[config.mk]
export PLATFORM = asap7
export DESIGN_NAME = mfm_encoder
export DESIGN_NICKNAME = d
export VERILOG_FILES = /design/src/rtl/mfm_encoder.sv
export SDC_FILE = /design/constraint.sdc
export NUM_CORES = 1
export LEC_CHECK = 0
export ABC_CLOCK_PERIOD_IN_PS = 340
export BUFFER_PORTS_ARGS = -buffer_cell BUFx2_ASAP7_75t_R
export CAP_MARGIN = 15
export CORE_MARGIN = 1.2
export CORE_UTILIZATION = 43
export CORNER = BC
export DETAILED_ROUTE_END_ITERATION = 10
export SLEW_MARGIN = 20
export SYNTH_ARGS = -nofsm -noshare
export SYNTH_HDL_FRONTEND = slang
export SYNTH_SLANG_ARGS = --single-unit
[constraint.sdc]
# times in ps, capacitances in fF
create_clock -name i_Clk -period 340 [get_ports i_Clk]
set_input_delay 68 -clock i_Clk [delete_from_list [all_inputs] [get_ports i_Clk]]
set_output_delay 68 -clock i_Clk [all_outputs]
set_load 2 [all_outputs]
[src/rtl/mfm_encoder.sv]
// MFM write-data encoder: serializes bytes from a single holding register into
// clock/data half-cells of HC clocks and emits a pulse on each 1 half-cell.
module mfm_encoder #(
   parameter int clkspd     = 65000000,
   parameter int bitrate    = 500000,
   parameter int pulsewidth = 8
) (
   input  logic       i_Clk,
   input  logic       i_Reset,
   input  logic       i_Enable,
   input  logic [7:0] i_Data,
   input  logic       i_Sync,
   input  logic       i_Valid,
   output logic       o_Ready,
   output logic       o_Write,
   output logic       o_Busy,
   output logic       o_Underrun
);

   localparam int HC = clkspd / (2 * bitrate);
   localparam int CW = $clog2(HC + 1);

   typedef enum logic {IDLE, SEND} state_t;

   state_t        state;
   logic [7:0]    hold_data;
   logic          hold_sync;
   logic          hold_full;
   logic [7:0]    sh_data;
   logic          sh_sync;
   logic          prev_data;
   logic [2:0]    bit_idx;
   logic          phase;      // 0: clock half-cell, 1: data half-cell
   logic [CW-1:0] cnt;

   logic cur_bit;
   logic half_val;
   logic last_cnt;
   logic accept;

   assign o_Ready  = i_Enable && !hold_full;
   assign o_Busy   = (state == SEND);
   assign accept   = i_Valid && o_Ready;
   assign cur_bit  = sh_data[bit_idx];
   assign last_cnt = (cnt == CW'(HC - 1));
   // Sync marks drop the clock transition between bits 3 and 2.
   assign half_val = phase ? cur_bit
                           : (!prev_data && !cur_bit && !(sh_sync && bit_idx == 3'd2));

   always_ff @(posedge i_Clk or posedge i_Reset) begin
      if (i_Reset) begin
         state      <= IDLE;
         hold_data  <= '0;
         hold_sync  <= 1'b0;
         hold_full  <= 1'b0;
         sh_data    <= '0;
         sh_sync    <= 1'b0;
         prev_data  <= 1'b0;
         bit_idx    <= '0;
         phase      <= 1'b0;
         cnt        <= '0;
         o_Write    <= 1'b0;
         o_Underrun <= 1'b0;
      end else if (!i_Enable) begin
         state      <= IDLE;
         hold_full  <= 1'b0;
         prev_data  <= 1'b0;
         phase      <= 1'b0;
         cnt        <= '0;
         o_Write    <= 1'b0;
         o_Underrun <= 1'b0;
      end else begin
         if (accept) begin
            hold_data <= i_Data;
            hold_sync <= i_Sync;
            hold_full <= 1'b1;
         end
         case (state)
            IDLE: begin
               o_Write <= 1'b0;
               if (hold_full) begin
                  state     <= SEND;
                  sh_data   <= hold_data;
                  sh_sync   <= hold_sync;
                  hold_full <= 1'b0;
                  prev_data <= 1'b0;
                  bit_idx   <= 3'd7;
                  phase     <= 1'b0;
                  cnt       <= '0;
               end
            end
            SEND: begin
               o_Write <= half_val && (cnt < CW'(pulsewidth));
               if (!last_cnt) begin
                  cnt <= cnt + 1'b1;
               end else begin
                  cnt <= '0;
                  if (!phase) begin
                     phase <= 1'b1;
                  end else begin
                     phase     <= 1'b0;
                     prev_data <= cur_bit;
                     if (bit_idx != 3'd0) begin
                        bit_idx <= bit_idx - 1'b1;
                     end else if (hold_full) begin
                        // Seamless reload keeps the half-cell stream gap-free.
                        sh_data   <= hold_data;
                        sh_sync   <= hold_sync;
                        hold_full <= 1'b0;
                        bit_idx   <= 3'd7;
                     end else begin
                        state      <= IDLE;
                        o_Underrun <= 1'b1;
                     end
                  end
               end
            end
            default: state <= IDLE;
         endcase
      end
   end

endmodule

### After elaboration in Yosys (flattened, before gate mapping)

Cells that the tools add are included.

| storage, ports and cells | value |
|---|---|
| bits in latches | 0 |
| RAM bits | 0 |
| memories | 0 |
| word-level logic and storage cells | 99 |
| bits in read-only memories | 0 |
| register bits after elaboration | 34 |
| output and inout bits | 4 |

| cells by class | value |
|---|---|
| divide/modulo/power cells | 0 |
| $mul | 0 |
| multiplexer cells | 52 |
| equal/unequal tests | 13 |
| $lt $le $gt $ge | 2 |
| shift-type cells | 0 |
| $add $sub $neg | 2 |
| bitwise logic cells | 1 |
| reductions and logical operators | 17 |

Operators by type and width:

| kind | number |
|---|---|
| 8-bit 2-to-1 mux | 4 |
| 1-bit 2-to-1 mux | 31 |
| 7-bit 2-to-1 mux | 3 |
| 8-bit case mux with 2 select lines | 1 |
| 7-bit case mux with 2 select lines | 1 |
| 3-bit 2-to-1 mux | 4 |
| 1-bit case mux with 2 select lines | 6 |
| 2-bit by 1-bit != test with 1-bit output (second input constant) | 5 |
| 7-bit by 1-bit adder with 7-bit output (second input constant) | 1 |
| 7-bit == test (second input constant) | 1 |
| 7-bit by 4-bit less-than comparator with 1-bit output (second input constant) | 1 |
| 1-bit logical AND | 6 |
| 2-bit != test (second input constant) | 3 |
| 3-bit by 2-bit != test with 1-bit output (second input constant) | 2 |
| 3-bit case mux with 2 select lines | 1 |
| 3-bit AND reduction | 2 |
| 5-bit AND reduction | 1 |
| 1-bit zero test | 4 |
| 3-bit by 4-bit less-than comparator with 1-bit output (second input constant) | 1 |
| 2-bit AND reduction | 2 |
| 4-bit AND reduction | 1 |
| 1-bit binary-select mux with 3-bit select | 1 |
| 3-bit by 2-bit == test with 1-bit output (second input constant) | 1 |
| 3-bit != test (second input constant) | 1 |
| 3 further kinds | 3 |

### Depth between registers and ports, before layout

Gate-level depths: netlist (run 1).

| depth | value |
|---|---|
| depth after elaboration | 10 |
| depth in mapped cells | 6 |

### Worst setup path after synthesis (run 1)

OpenSTA, ideal clock, no wires.

| timing path | value |
|---|---|
| path type | input port to flip-flop |
| from | in i_Enable |
| to | reg cnt[6] |
| path buffers | 0 |
| setup time | 14.6 ps |
| cell stages on the path | 5 |
| path slack | 149.0 ps |
| data arrival time | 176.5 ps |
| cells stage by stage | AND3x2 > OR5x1 > OR3x1 > XNOR2x1 > AND2x4 |

| between the ends | value |
|---|---|
| cells in the longest elaborated chain, start to end | 1 |
| elaborated cells between the ends (all ways) | 2 |

Ends and longest elaborated chain:

| what | RTL line | RTL |
|---|---|---|
| start: declaration | 10 | `input logic i_Enable,` |
| 3-bit != test (no source line) or 7-bit 2-to-1 mux (tied branches) | -- |  |
| end signal: assignment | 95 | `cnt <= cnt + 1'b1;` |
| end: declaration | 34 | `logic [CW-1:0] cnt;` |

Several ways; a longest one is shown, not always the timed one.
A chain may end at the register's enable or synchronous reset.

### Worst setup path in the final report (run 1)

| timing path | value |
|---|---|
| from | reg state (netlist: o_Busy) |
| to | out o_Busy |

RTL lines:

| what | RTL line | RTL |
|---|---|---|
| start: declaration | 25 | `state_t state;` |
| start signal: assignment | 52 | `state <= IDLE;` |
| start signal: assignment | 65 | `state <= IDLE;` |
| start signal: assignment | 82 | `state <= SEND;` |
| end: declaration | 16 | `output logic o_Busy,` |

No word-level cell between the ends.

==> impl_metrics.yaml, run 1 <==
status:
  status: "finished clean"
clock_tree:
  clkTransAtPathRegs_ps: 22
  clock-sinks: 34
  root_buffer: "BUFx2"
  clockBufferDepth: 2
  clk_latency_ps: 37
  numCtsBuffers: 5
  cts_hold_buf: 0
  cts_tree: "done"
  ctsResizeCount: 0
  ctsHtreeMaxLevel: 2
  cts_setup_buffers: 0
yosys:
  yosys_warnings: 1
  synth-main-ff-cell: "DFFASRHQNx1"
  yosysTopAreaCellShare_pct: 50.6
  ys_types: 28
  yosysSeqAreaShare_pct: 50.6
  synth-seq-cells: 34
  synthesis.area_um2: 25.5
  syn_avg_cell_area_um2: 0.152
  async_reset_ff_share_pct: 100
  synth_cells: 167
  synth_area_leader_cell: "DFFASRHQNx1"
  yosys-top-cells-area: "DFFASRHQNx1, AND2x2, AOI21x1, NAND2x1, AND3x1"
timing:
  slew_headroom_pct: 34.6
  finClkSkew_ps: 3.31
  hold_viol_final: 0
  worstMarginPinSlew_ps: 209
  tns_ps: 0
  rsz0062_at_grt: "no"
  drv_slew: 0
  holdWs_ps: 38.5
  min_period_ps: 223
  post-route-period-util_pct: 65.5
  setup_violations: 0
  fmax_mhz: 4490
worst_hold_path:
  hp-class: "flip-flop to flip-flop"
grt:
  grt_pass1_wl_um: 713
  grt_pass1_vias: 1630
  grt_start_max_net_pins: 35
  overflow: 0
  grt_use_total_pct: 5.51
floorplanning:
  start_util_pct: 45.9
  die_x_um: 10.1
  coreArea_um2: 55.5
  ios: 17
  die_h_um: 10.1
  dieArea_um2: 102
  rows: 27
setup_path:
  endpoint_kind: "output pin"
  critPathTopFamily: "flip-flops"
  cp_slowest_cell: "DFFASRHQNx1"
  crit_chain: "INVx2, BUFx2"
  path_buf_inv: 2
  path_class: "flip-flop to output pin"
  cp_slowest_stage_delay_ps: 73
  critPathMaxFanout: 10
  cp_data_required_time_ps: 272
  start_kind: "flip-flop"
  critPathArrivalTime_ps: 155
power:
  comb_power_share_pct: 24.8
  switchingPower_uw: 109
  clkPwrFrac_pct: 23.9
  seq_power_share_pct: 51.3
  p_int_uw: 226
  p_leak_uw: 0.0141
  ir_drop_mv: 2.00
  sw_frac_of_total_pct: 32.7
  power.density_mw_per_mm2: 11300
route:
  ant_nets: 0
  wl_m4_um: 28
  drc_errors: 0
  num_vias: 1643
  viasPerCell: 6.09
  wl_um: 418
  dr_wl_m3_um: 209
  m2Wirelength_um: 169
  wl_per_cell_um: 1.55
  first_iter_violations: 22
  first_pass_iters: 2
cells_and_area:
  final_cells: 270
  layout_common_cells: "DFFASRHQNx1, TIEHIx1, BUFx2, AND2x2, NAND2x1"
  drive_gt1_share_pct: 29.6
  area_growth_pct: 16.4
  nets: 230
  insertedDiodeCount: 0
placement:
  dp_cells: 264
  port_buffers: 16
  dp_hpwl_um: 299
  place_congestion: 0.550
run:
  max_cap_violations: 0
area by class of cell:
class                      count  area [µm²]
clock buffer                   6       0.539
fill                         331        25.9
sequential                    34        12.9
multi-input combinational    113        11.4
timing repair buffer          16        1.17
inverter                      13       0.583
tap                           54        1.57
tie                           34        1.49
kinds of logic after synthesis:
group                  synth area share, %
XOR/XNOR                             0.687
other                                0.172
flip-flops                            50.6
AO/OA/AOI/OAI                         19.6
AND/OR/NAND/NOR                       24.5
buffers and inverters                 4.41
flip-flops by register name (all words and copies together) (netlist names), 3 cells and up:
signal     count
bit_idx        3
sh_data        8
cnt            7
hold_data      8
cells in the mapped netlist (2+ instances only):
library cell and instances:
AO21x1 9, OR2x2 3, DFFASRHQNx1 34, AND3x1 15
OR3x1 3, INVx1 12, NAND2x1 17, OAI21x1 5
AND4x1 3, OA211x2 4, BUFx2 3, NOR2x1 2
BUFx3 2, AND2x2 19, AOI21x1 13, OA21x2 11
worst paths after layout:
kind / from / end / slack, ps / depth (start not counted)
setup / recovery: o_Busy / o_Busy / 117 / 2
hold / removal: hold_data[5] / sh_data[5] / 39 / 1
setup reg to reg: o_Busy / cnt[6] / 124 / 5
hold reg to reg: hold_data[5] / sh_data[5] / 39 / 1
max in group asynchronous: i_Reset / sh_data[6] / 227 / 2
min in group asynchronous: i_Reset / cnt[3] / 83 / 2
worst reg2reg max path, stage delays in order, from the launching register on:
cell and delay [ps]:
DFFASRHQNx1 73, AND3x2 32, OR5x1 44, OR3x1 30, XNOR2x1 12, AND2x4 16
power by group through the flow:
stage | Sequential [µW] | Combinational, µW | Clock, µW
global placement | 176 | 82.0 | 0
finish | 172 | 83.2 | 80.0
floorplan | 167 | 83.4 | 0
global route | 174 | 87.5 | 84.7
CTS | 172 | 83.4 | 81.6
detailed placement | 176 | 83.1 | 0
metrics by stage:
| step | total power, µW | setup slack (ps) | instance area, µm² | util, % |
|---|---|---|---|---|
| 6_report | 335 | 117 | 29.6 | 53.4 |
| 3_3_place_gp | 258 | 118 | 29.1 | 52.4 |
| 2_1_floorplan | 250 | 149 | 26.9 | - |
| 3_5_place_dp | 259 | 115 | 29.1 | 52.4 |
| 5_1_grt | 346 | 109 | 29.6 | 53.4 |
| 4_1_cts | 337 | 116 | 29.6 | 53.4 |
per-layer routing:
metal	GRT usage, %	part of all wire, %	vias to the layer above
M1	-	-	630
M2	11.6	40	915
M3	11.3	50	84
M4	2.14	6.7	14
M5	1.97	2.6	0
M6	0	0	0
M7	0	0	-
Note: power is estimated with default switching activity, not from simulation.
==> inputs of run 2 (changes only) <==
--- a/config.mk
+++ b/config.mk
@@ -5,7 +5,8 @@
 export SDC_FILE = /design/constraint.sdc
 export NUM_CORES = 1
 export LEC_CHECK = 0
-export ABC_CLOCK_PERIOD_IN_PS = 340
+export ABC_AREA = 1
+export ABC_CLOCK_PERIOD_IN_PS = 180
 export BUFFER_PORTS_ARGS = -buffer_cell BUFx2_ASAP7_75t_R
 export CAP_MARGIN = 15
 export CORE_MARGIN = 1.2
==> constraint.sdc (replaced) <==
# times in ps, capacitances in fF
create_clock -name i_Clk -period 180 [get_ports i_Clk]
set_input_delay 36 -clock i_Clk [delete_from_list [all_inputs] [get_ports i_Clk]]
set_output_delay 36 -clock i_Clk [all_outputs]
set_load 2 [all_outputs]
==> run 2 against run 1 <==
  * Critical path depth up 5
  * Highest routed layer unchanged
  * Clock power rose to 2.6 times the previous value
  * Critical path type is now flip-flop to flip-flop
  * First-iteration DRC count up 55%
  * Synthesized cell count up 29%
  * Register-to-register slack worse by 120 ps
  * Clock-buffer cell count up 2
  * Power rose to 2.6 times the previous value
  * Sequential power up 92%
  * Sequential share of layout area down 7.7 points
  * Design area up 22%
==> impl_metrics.yaml, run 2 <==
run:
  max_cap_violations: 0
floorplanning:
  dieArea_um2: 115
  die_h_um: 10.7
  ios: 17
  rows: 30
  die_x_um: 10.7
  coreArea_um2: 66.9
  start_util_pct: 44.6
placement:
  port_buffers: 16
  place_area_um2: 35.0
  dp_hpwl_um: 358
  place_congestion: 0.535
cells_and_area:
  fill_cells: 379
  insertedDiodeCount: 0
  fin_util_pct: 53.9
  layout_common_cells: "NAND2x1, INVx1, DFFASRHQNx1, TIEHIx1, BUFx2"
  nets: 297
  final_common_cell: "NAND2x1"
  area_growth_pct: 20.6
  stdcell_area_um2: 36.0
  drive_gt1_share_pct: 23.5
  largestRegisters: "hold_data (8), sh_data (8), cnt (7)"
timing:
  fmax_mhz: 5790
  finClkSkew_ps: 3.14
  post-route-period-util_pct: 95.9
  worstMarginPinSlew_ps: 77.2
  hold_viol_final: 0
  min_period_ps: 173
  slew_headroom_pct: 75.9
  drv_slew: 0
  tns_ps: 0
  setup_violations: 0
  rsz0062_at_grt: "no"
setup_path:
  critPathArrivalTime_ps: 197
  cp_data_required_time_ps: 204
  path_class: "flip-flop to flip-flop"
  cp_common_cell: "NAND2x2"
  crit_chain: "NAND2x2, NOR2x2, NAND2x2, OAI21x1, NAND2x2, OAI21x1, NAND2x1"
  critPathMaxFanout: 10
  endpoint_kind: "flip-flop"
  cp_slowest_cell: "DFFASRHQNx1"
  cp_slowest_stage_delay_ps: 54
  start_kind: "flip-flop"
yosys:
  async_reset_ff_share_pct: 100
  synth-seq-cells: 34
  yosysTopAreaCellShare_pct: 43.1
  synth_cells: 215
  ys_types: 33
  yosysSeqAreaShare_pct: 43.1
  synth_area_leader_cell: "DFFASRHQNx1"
  yosys_warnings: 1
  synth_top_cells_by_count: "NAND2x1, INVx1, DFFASRHQNx1, NOR2x1, OAI21x1"
  synthesis.area_um2: 29.9
  yosys-top-cells-area: "DFFASRHQNx1, NAND2x1, OAI21x1, NAND3x1, INVx1"
  synthMostInstantiatedCell: "NAND2x1"
  synth-main-ff-cell: "DFFASRHQNx1"
  syn_avg_cell_area_um2: 0.139
clock_tree:
  root_buffer: "BUFx2"
  ctsHtreeMaxLevel: 2
  clkTransAtPathRegs_ps: 24
  clockBufferDepth: 2
  cts_tree: "done"
  clk_latency_ps: 37
  clock-sinks: 34
  numCtsBuffers: 5
  cts_hold_buf: 0
power:
  p_leak_uw: 0.0179
  ir_drop_mv: 5.29
  power.density_mw_per_mm2: 23800
route:
  first_pass_iters: 3
  num_vias: 1792
  wl_um: 450
  ant_nets: 0
  first_iter_violations: 34
  viasPerCell: 5.19
  drc_errors: 0
  wl_per_cell_um: 1.30
status:
  status: "finished clean"
grt:
  grt_start_max_net_pins: 35
  grt_pass1_wl_um: 790
  overflow: 0
  grt_use_total_pct: 5.41
  grt_pass1_vias: 1678
worst_hold_path:
  hp-class: "input port to flip-flop"
[run 2: cell types whose count changed in the layout (fill, tap and decap cells not counted), moves of 10 or more]
cell and change:
INVx1 +23, BUFx3 +20, NAND2x1 +19, AND2x2 -16
NOR2x1 +15, NAND3x1 +10, OA21x2 -10, OAI21x1 +10
[run 2: cell families (layout without fill, tap and decap cells)]
logic type,after synthesis,after routing,synth area share [%]
DFF,34,34,43.1
buffers and inverters,48,85,9.57
and+or+nand+nor,89,89,31.5
other,1,34,0.146
AOI/OAI and AO/OA,43,43,15.7
[run 2: where the power goes]
| part | internal (µW) | switching, µW | total (µW) |
|---|---|---|---|
| clock network | 112 | 92.6 | 205 |
| logic | 122 | 200 | 322 |
| registers | 303 | 28.0 | 331 |
[run 2: per-stage QoR]
stage	worst slack [ps]	cells	total power (µW)	hold slack (ps)
after global routing	0.292	345	894	5.10
after detailed placement	10.3	335	660	46.0
after global placement	10.9	335	660	45.9
after CTS	7.08	343	862	6.92
after floorplan	7.55	248	619	38.9
final	7.40	345	857	8.00
[run 2: timing repair]
item | CTS | global route
endpoints found under the setup margin | 0 | 4
setup buffers | 0 | 2
resized for setup | 0 | 0
[run 2: metal layers]
layer / vias up / GRT usage [%] / wire, µm
M1: 771 / - / -
M2: 965 / 14.0 / 216
M3: 48 / 9.01 / 194
M4: 8 / 2.28 / 31
M5: 0 / 1.41 / 7
M6: 0 / 0 / 0
M7: - / 0 / 0
[run 2: path summary, 6_finish.rpt]
| kind | start | endpoint | slack (ps) | depth (start not counted) |
|---|---|---|---|---|
| worst max-delay path | cnt[5] | sh_data[7] | 7 | 7 |
| worst min-delay path | i_Data[6] | hold_data[6] | 8 | 2 |
| worst max register to register | cnt[5] | sh_data[7] | 7 | 7 |
| worst min register to register | sh_data[5] | sh_data[5] | 46 | 3 |
| max in group asynchronous | i_Reset | sh_data[5] | 139 | 3 |
| min in group asynchronous | i_Reset | cnt[1] | 20 | 3 |
[run 2: area by class of cell]
cell class,instances,area (µm²),area share [%]
Clock buffer,8,0.889,2.47
Tap cell,60,1.75,4.85
Multi-Input combinational cell,132,14.1,39.1
Sequential cell,34,12.9,35.8
Tie cell,34,1.49,4.13
Timing Repair Buffer,37,3.06,8.50
Inverter,40,1.88,5.22
[run 2: critical path, delay by kind of cell (launching register included)]
family,cells,cell delay (ps)
compound gates,2,23
flops,1,54
simple gates,5,79
==> inputs of run 3 (changes only) <==
--- a/config.mk
+++ b/config.mk
@@ -6,7 +6,7 @@
 export NUM_CORES = 1
 export LEC_CHECK = 0
 export ABC_AREA = 1
-export ABC_CLOCK_PERIOD_IN_PS = 180
+export ABC_CLOCK_PERIOD_IN_PS = 140
 export BUFFER_PORTS_ARGS = -buffer_cell BUFx2_ASAP7_75t_R
 export CAP_MARGIN = 15
 export CORE_MARGIN = 1.2
==> constraint.sdc (replaced) <==
# times in ps, capacitances in fF
create_clock -name i_Clk -period 140 [get_ports i_Clk]
set_input_delay 28 -clock i_Clk [delete_from_list [all_inputs] [get_ports i_Clk]]
set_output_delay 28 -clock i_Clk [all_outputs]
set_load 2 [all_outputs]
==> run 3 against run 2 <==
  * The run now ends with negative setup slack unresolved
  * Wire length rose by 16%
  * Core utilization rose by 8.4 points
  * Die area did not move
  * Largest cell class unchanged
  * Critical path type unchanged
  * Clock-buffer cell count fell by 1
  * Clock power rose by 28%
  * Design area rose by 16%
  * Non-clock buffer count rose by 41
  * First-iteration DRC count fell by 44%
  * Clock skew rose by 0.082 ps
  * Register-to-register slack got worse by 34 ps
  * Global-route usage rose by 0.63 points
==> impl_metrics.yaml, run 3 (synthesized netlist as in run 2, its figures left out) <==
status:
  status: "finished, violations left"
  violations: "negative setup slack"
grt:
  grt_pass1_vias: 1999
  grt_start_max_net_pins: 35
  grt_use_total_pct: 6.04
  overflow: 0
  grt_pass1_wl_um: 875
timing:
  rsz0062_at_grt: "yes"
  setup_violations: 34
  holdWs_ps: 10.7
  fin_ws_ps: -26.2
  finClkSkew_ps: 3.23
  worstMarginPinSlew_ps: 74.9
  post-route-period-util_pct: 119
  min_period_ps: 166
  fmax_mhz: 6020
  drv_slew: 0
  slew_headroom_pct: 76.6
  hold_viol_final: 0
floorplanning:
  rows: 30
  dieArea_um2: 115
  die_x_um: 10.7
  coreArea_um2: 66.9
  die_h_um: 10.7
  start_util_pct: 44.6
  ios: 17
setup_path:
  critPathMaxFanout: 5
  path_class: "flip-flop to flip-flop"
  critPathArrivalTime_ps: 192
  start_kind: "flip-flop"
  endpoint_kind: "flip-flop"
  r2r_cells: 7
  cp_data_required_time_ps: 166
placement:
  dp_slack_ps: -30.3
  port_buffers: 16
  place_congestion: 0.573
  place_area_um2: 37.3
  dp_hpwl_um: 366
power:
  comb_power_share_pct: 43.3
  ir_drop_mv: 7.11
  switchingPower_uw: 465
  power.density_mw_per_mm2: 29300
  p_total_uw: 1220
  seq_power_share_pct: 35.2
  clkPwrFrac_pct: 21.5
  p_leak_uw: 0.0235
  p_int_uw: 757
  sw_frac_of_total_pct: 38.0
cells_and_area:
  final_common_cell: "BUFx3"
  area_growth_pct: 39.5
  layout_common_cells: "BUFx3, INVx1, DFFASRHQNx1, TIEHIx1, NAND2x1"
  insertedDiodeCount: 0
  fin_util_pct: 62.3
  nets: 339
  drive_gt1_share_pct: 38.2
  stdcell_area_um2: 41.7
  largestRegisters: "hold_data (8), sh_data (8), cnt (7)"
route:
  ant_nets: 0
  first_pass_iters: 2
  viasPerCell: 5.29
  num_vias: 2049
  wl_per_cell_um: 1.35
  wl_um: 521
  drc_errors: 0
  first_iter_violations: 19
worst_hold_path:
  hp-class: "input port to flip-flop"
  holdPathStages: 3
clock_tree:
  clockBufferDepth: 2
  cts_tree: "done"
  root_buffer: "BUFx2"
  numCtsBuffers: 5
  ctsHtreeMaxLevel: 2
  clk_latency_ps: 38
  clock-sinks: 34
  clkTransAtPathRegs_ps: 25
run:
  max_cap_violations: 0
[run 3: changes by cell type in the layout (fill, tap and decap cells not counted), sizes merged]
cell   delta
BUF      +40
INV       +1
NAND2     +1
[run 3: layout make-up]
type	instances	area (µm²)
Inverter	40	1.92
Fill cell	384	25.3
Timing Repair Buffer	78	7.42
Sequential cell	34	12.9
Tie cell	34	1.49
Clock buffer	7	0.773
Tap cell	60	1.75
Clock inverter	1	0.0875
Multi-Input combinational cell	133	15.3
[run 3: critical path, cell delays in order, from the launching register on]
cell and delay [ps]:
DFFASRHQNx1 52, NAND2x2 16, NOR2x2 14, NAND2x2 14
OAI21x1 16, NAND2x2 22, OAI21x1 10, NAND2x1 9
[run 3: final timing paths]
check / startpoint / endpoint / slack, ps
setup reg to reg: cnt[4] / sh_data[3] / -26
max in group asynchronous: i_Reset / o_Busy / 109
hold reg to reg: sh_sync / sh_sync / 45
setup / recovery: cnt[4] / sh_data[3] / -26
hold / removal: i_Sync / hold_sync / 11
min in group asynchronous: i_Reset / hold_data[4] / 12
[run 3: power groups by stage]
stage               Combinational [µW]  Sequential, µW  Clock, µW
floorplan                          361             436          0
global placement                   467             435          0
detailed placement                 469             436          0
CTS                                507             426        267
global route                       556             434        277
finish                             529             430        263
[run 3: layer usage]
layer	GRT usage (%)	wire [µm]	vias to the layer above
M5	1.59	12	0
M2	13.8	215	1119
M3	12.2	262	59
M1	-	-	856
M4	1.85	31	15
M6	0	0	0
M7	0	0	-
[run 3: what timing repair did]
item	in CTS	in global routing
hold buffers	9	0
setup buffers	6	4
gates resized for setup	23	14
endpoints found under the setup margin	34	36
pin swaps	22	14
cloned	3	0
hold endpoints to repair	9	0
[run 3: per-stage QoR]
step / std cells / setup TNS, ps
floorplan: 248 / -470
global placement: 357 / -439
detailed placement: 357 / -466
CTS: 383 / -612
global route: 387 / -819
finish: 387 / -643
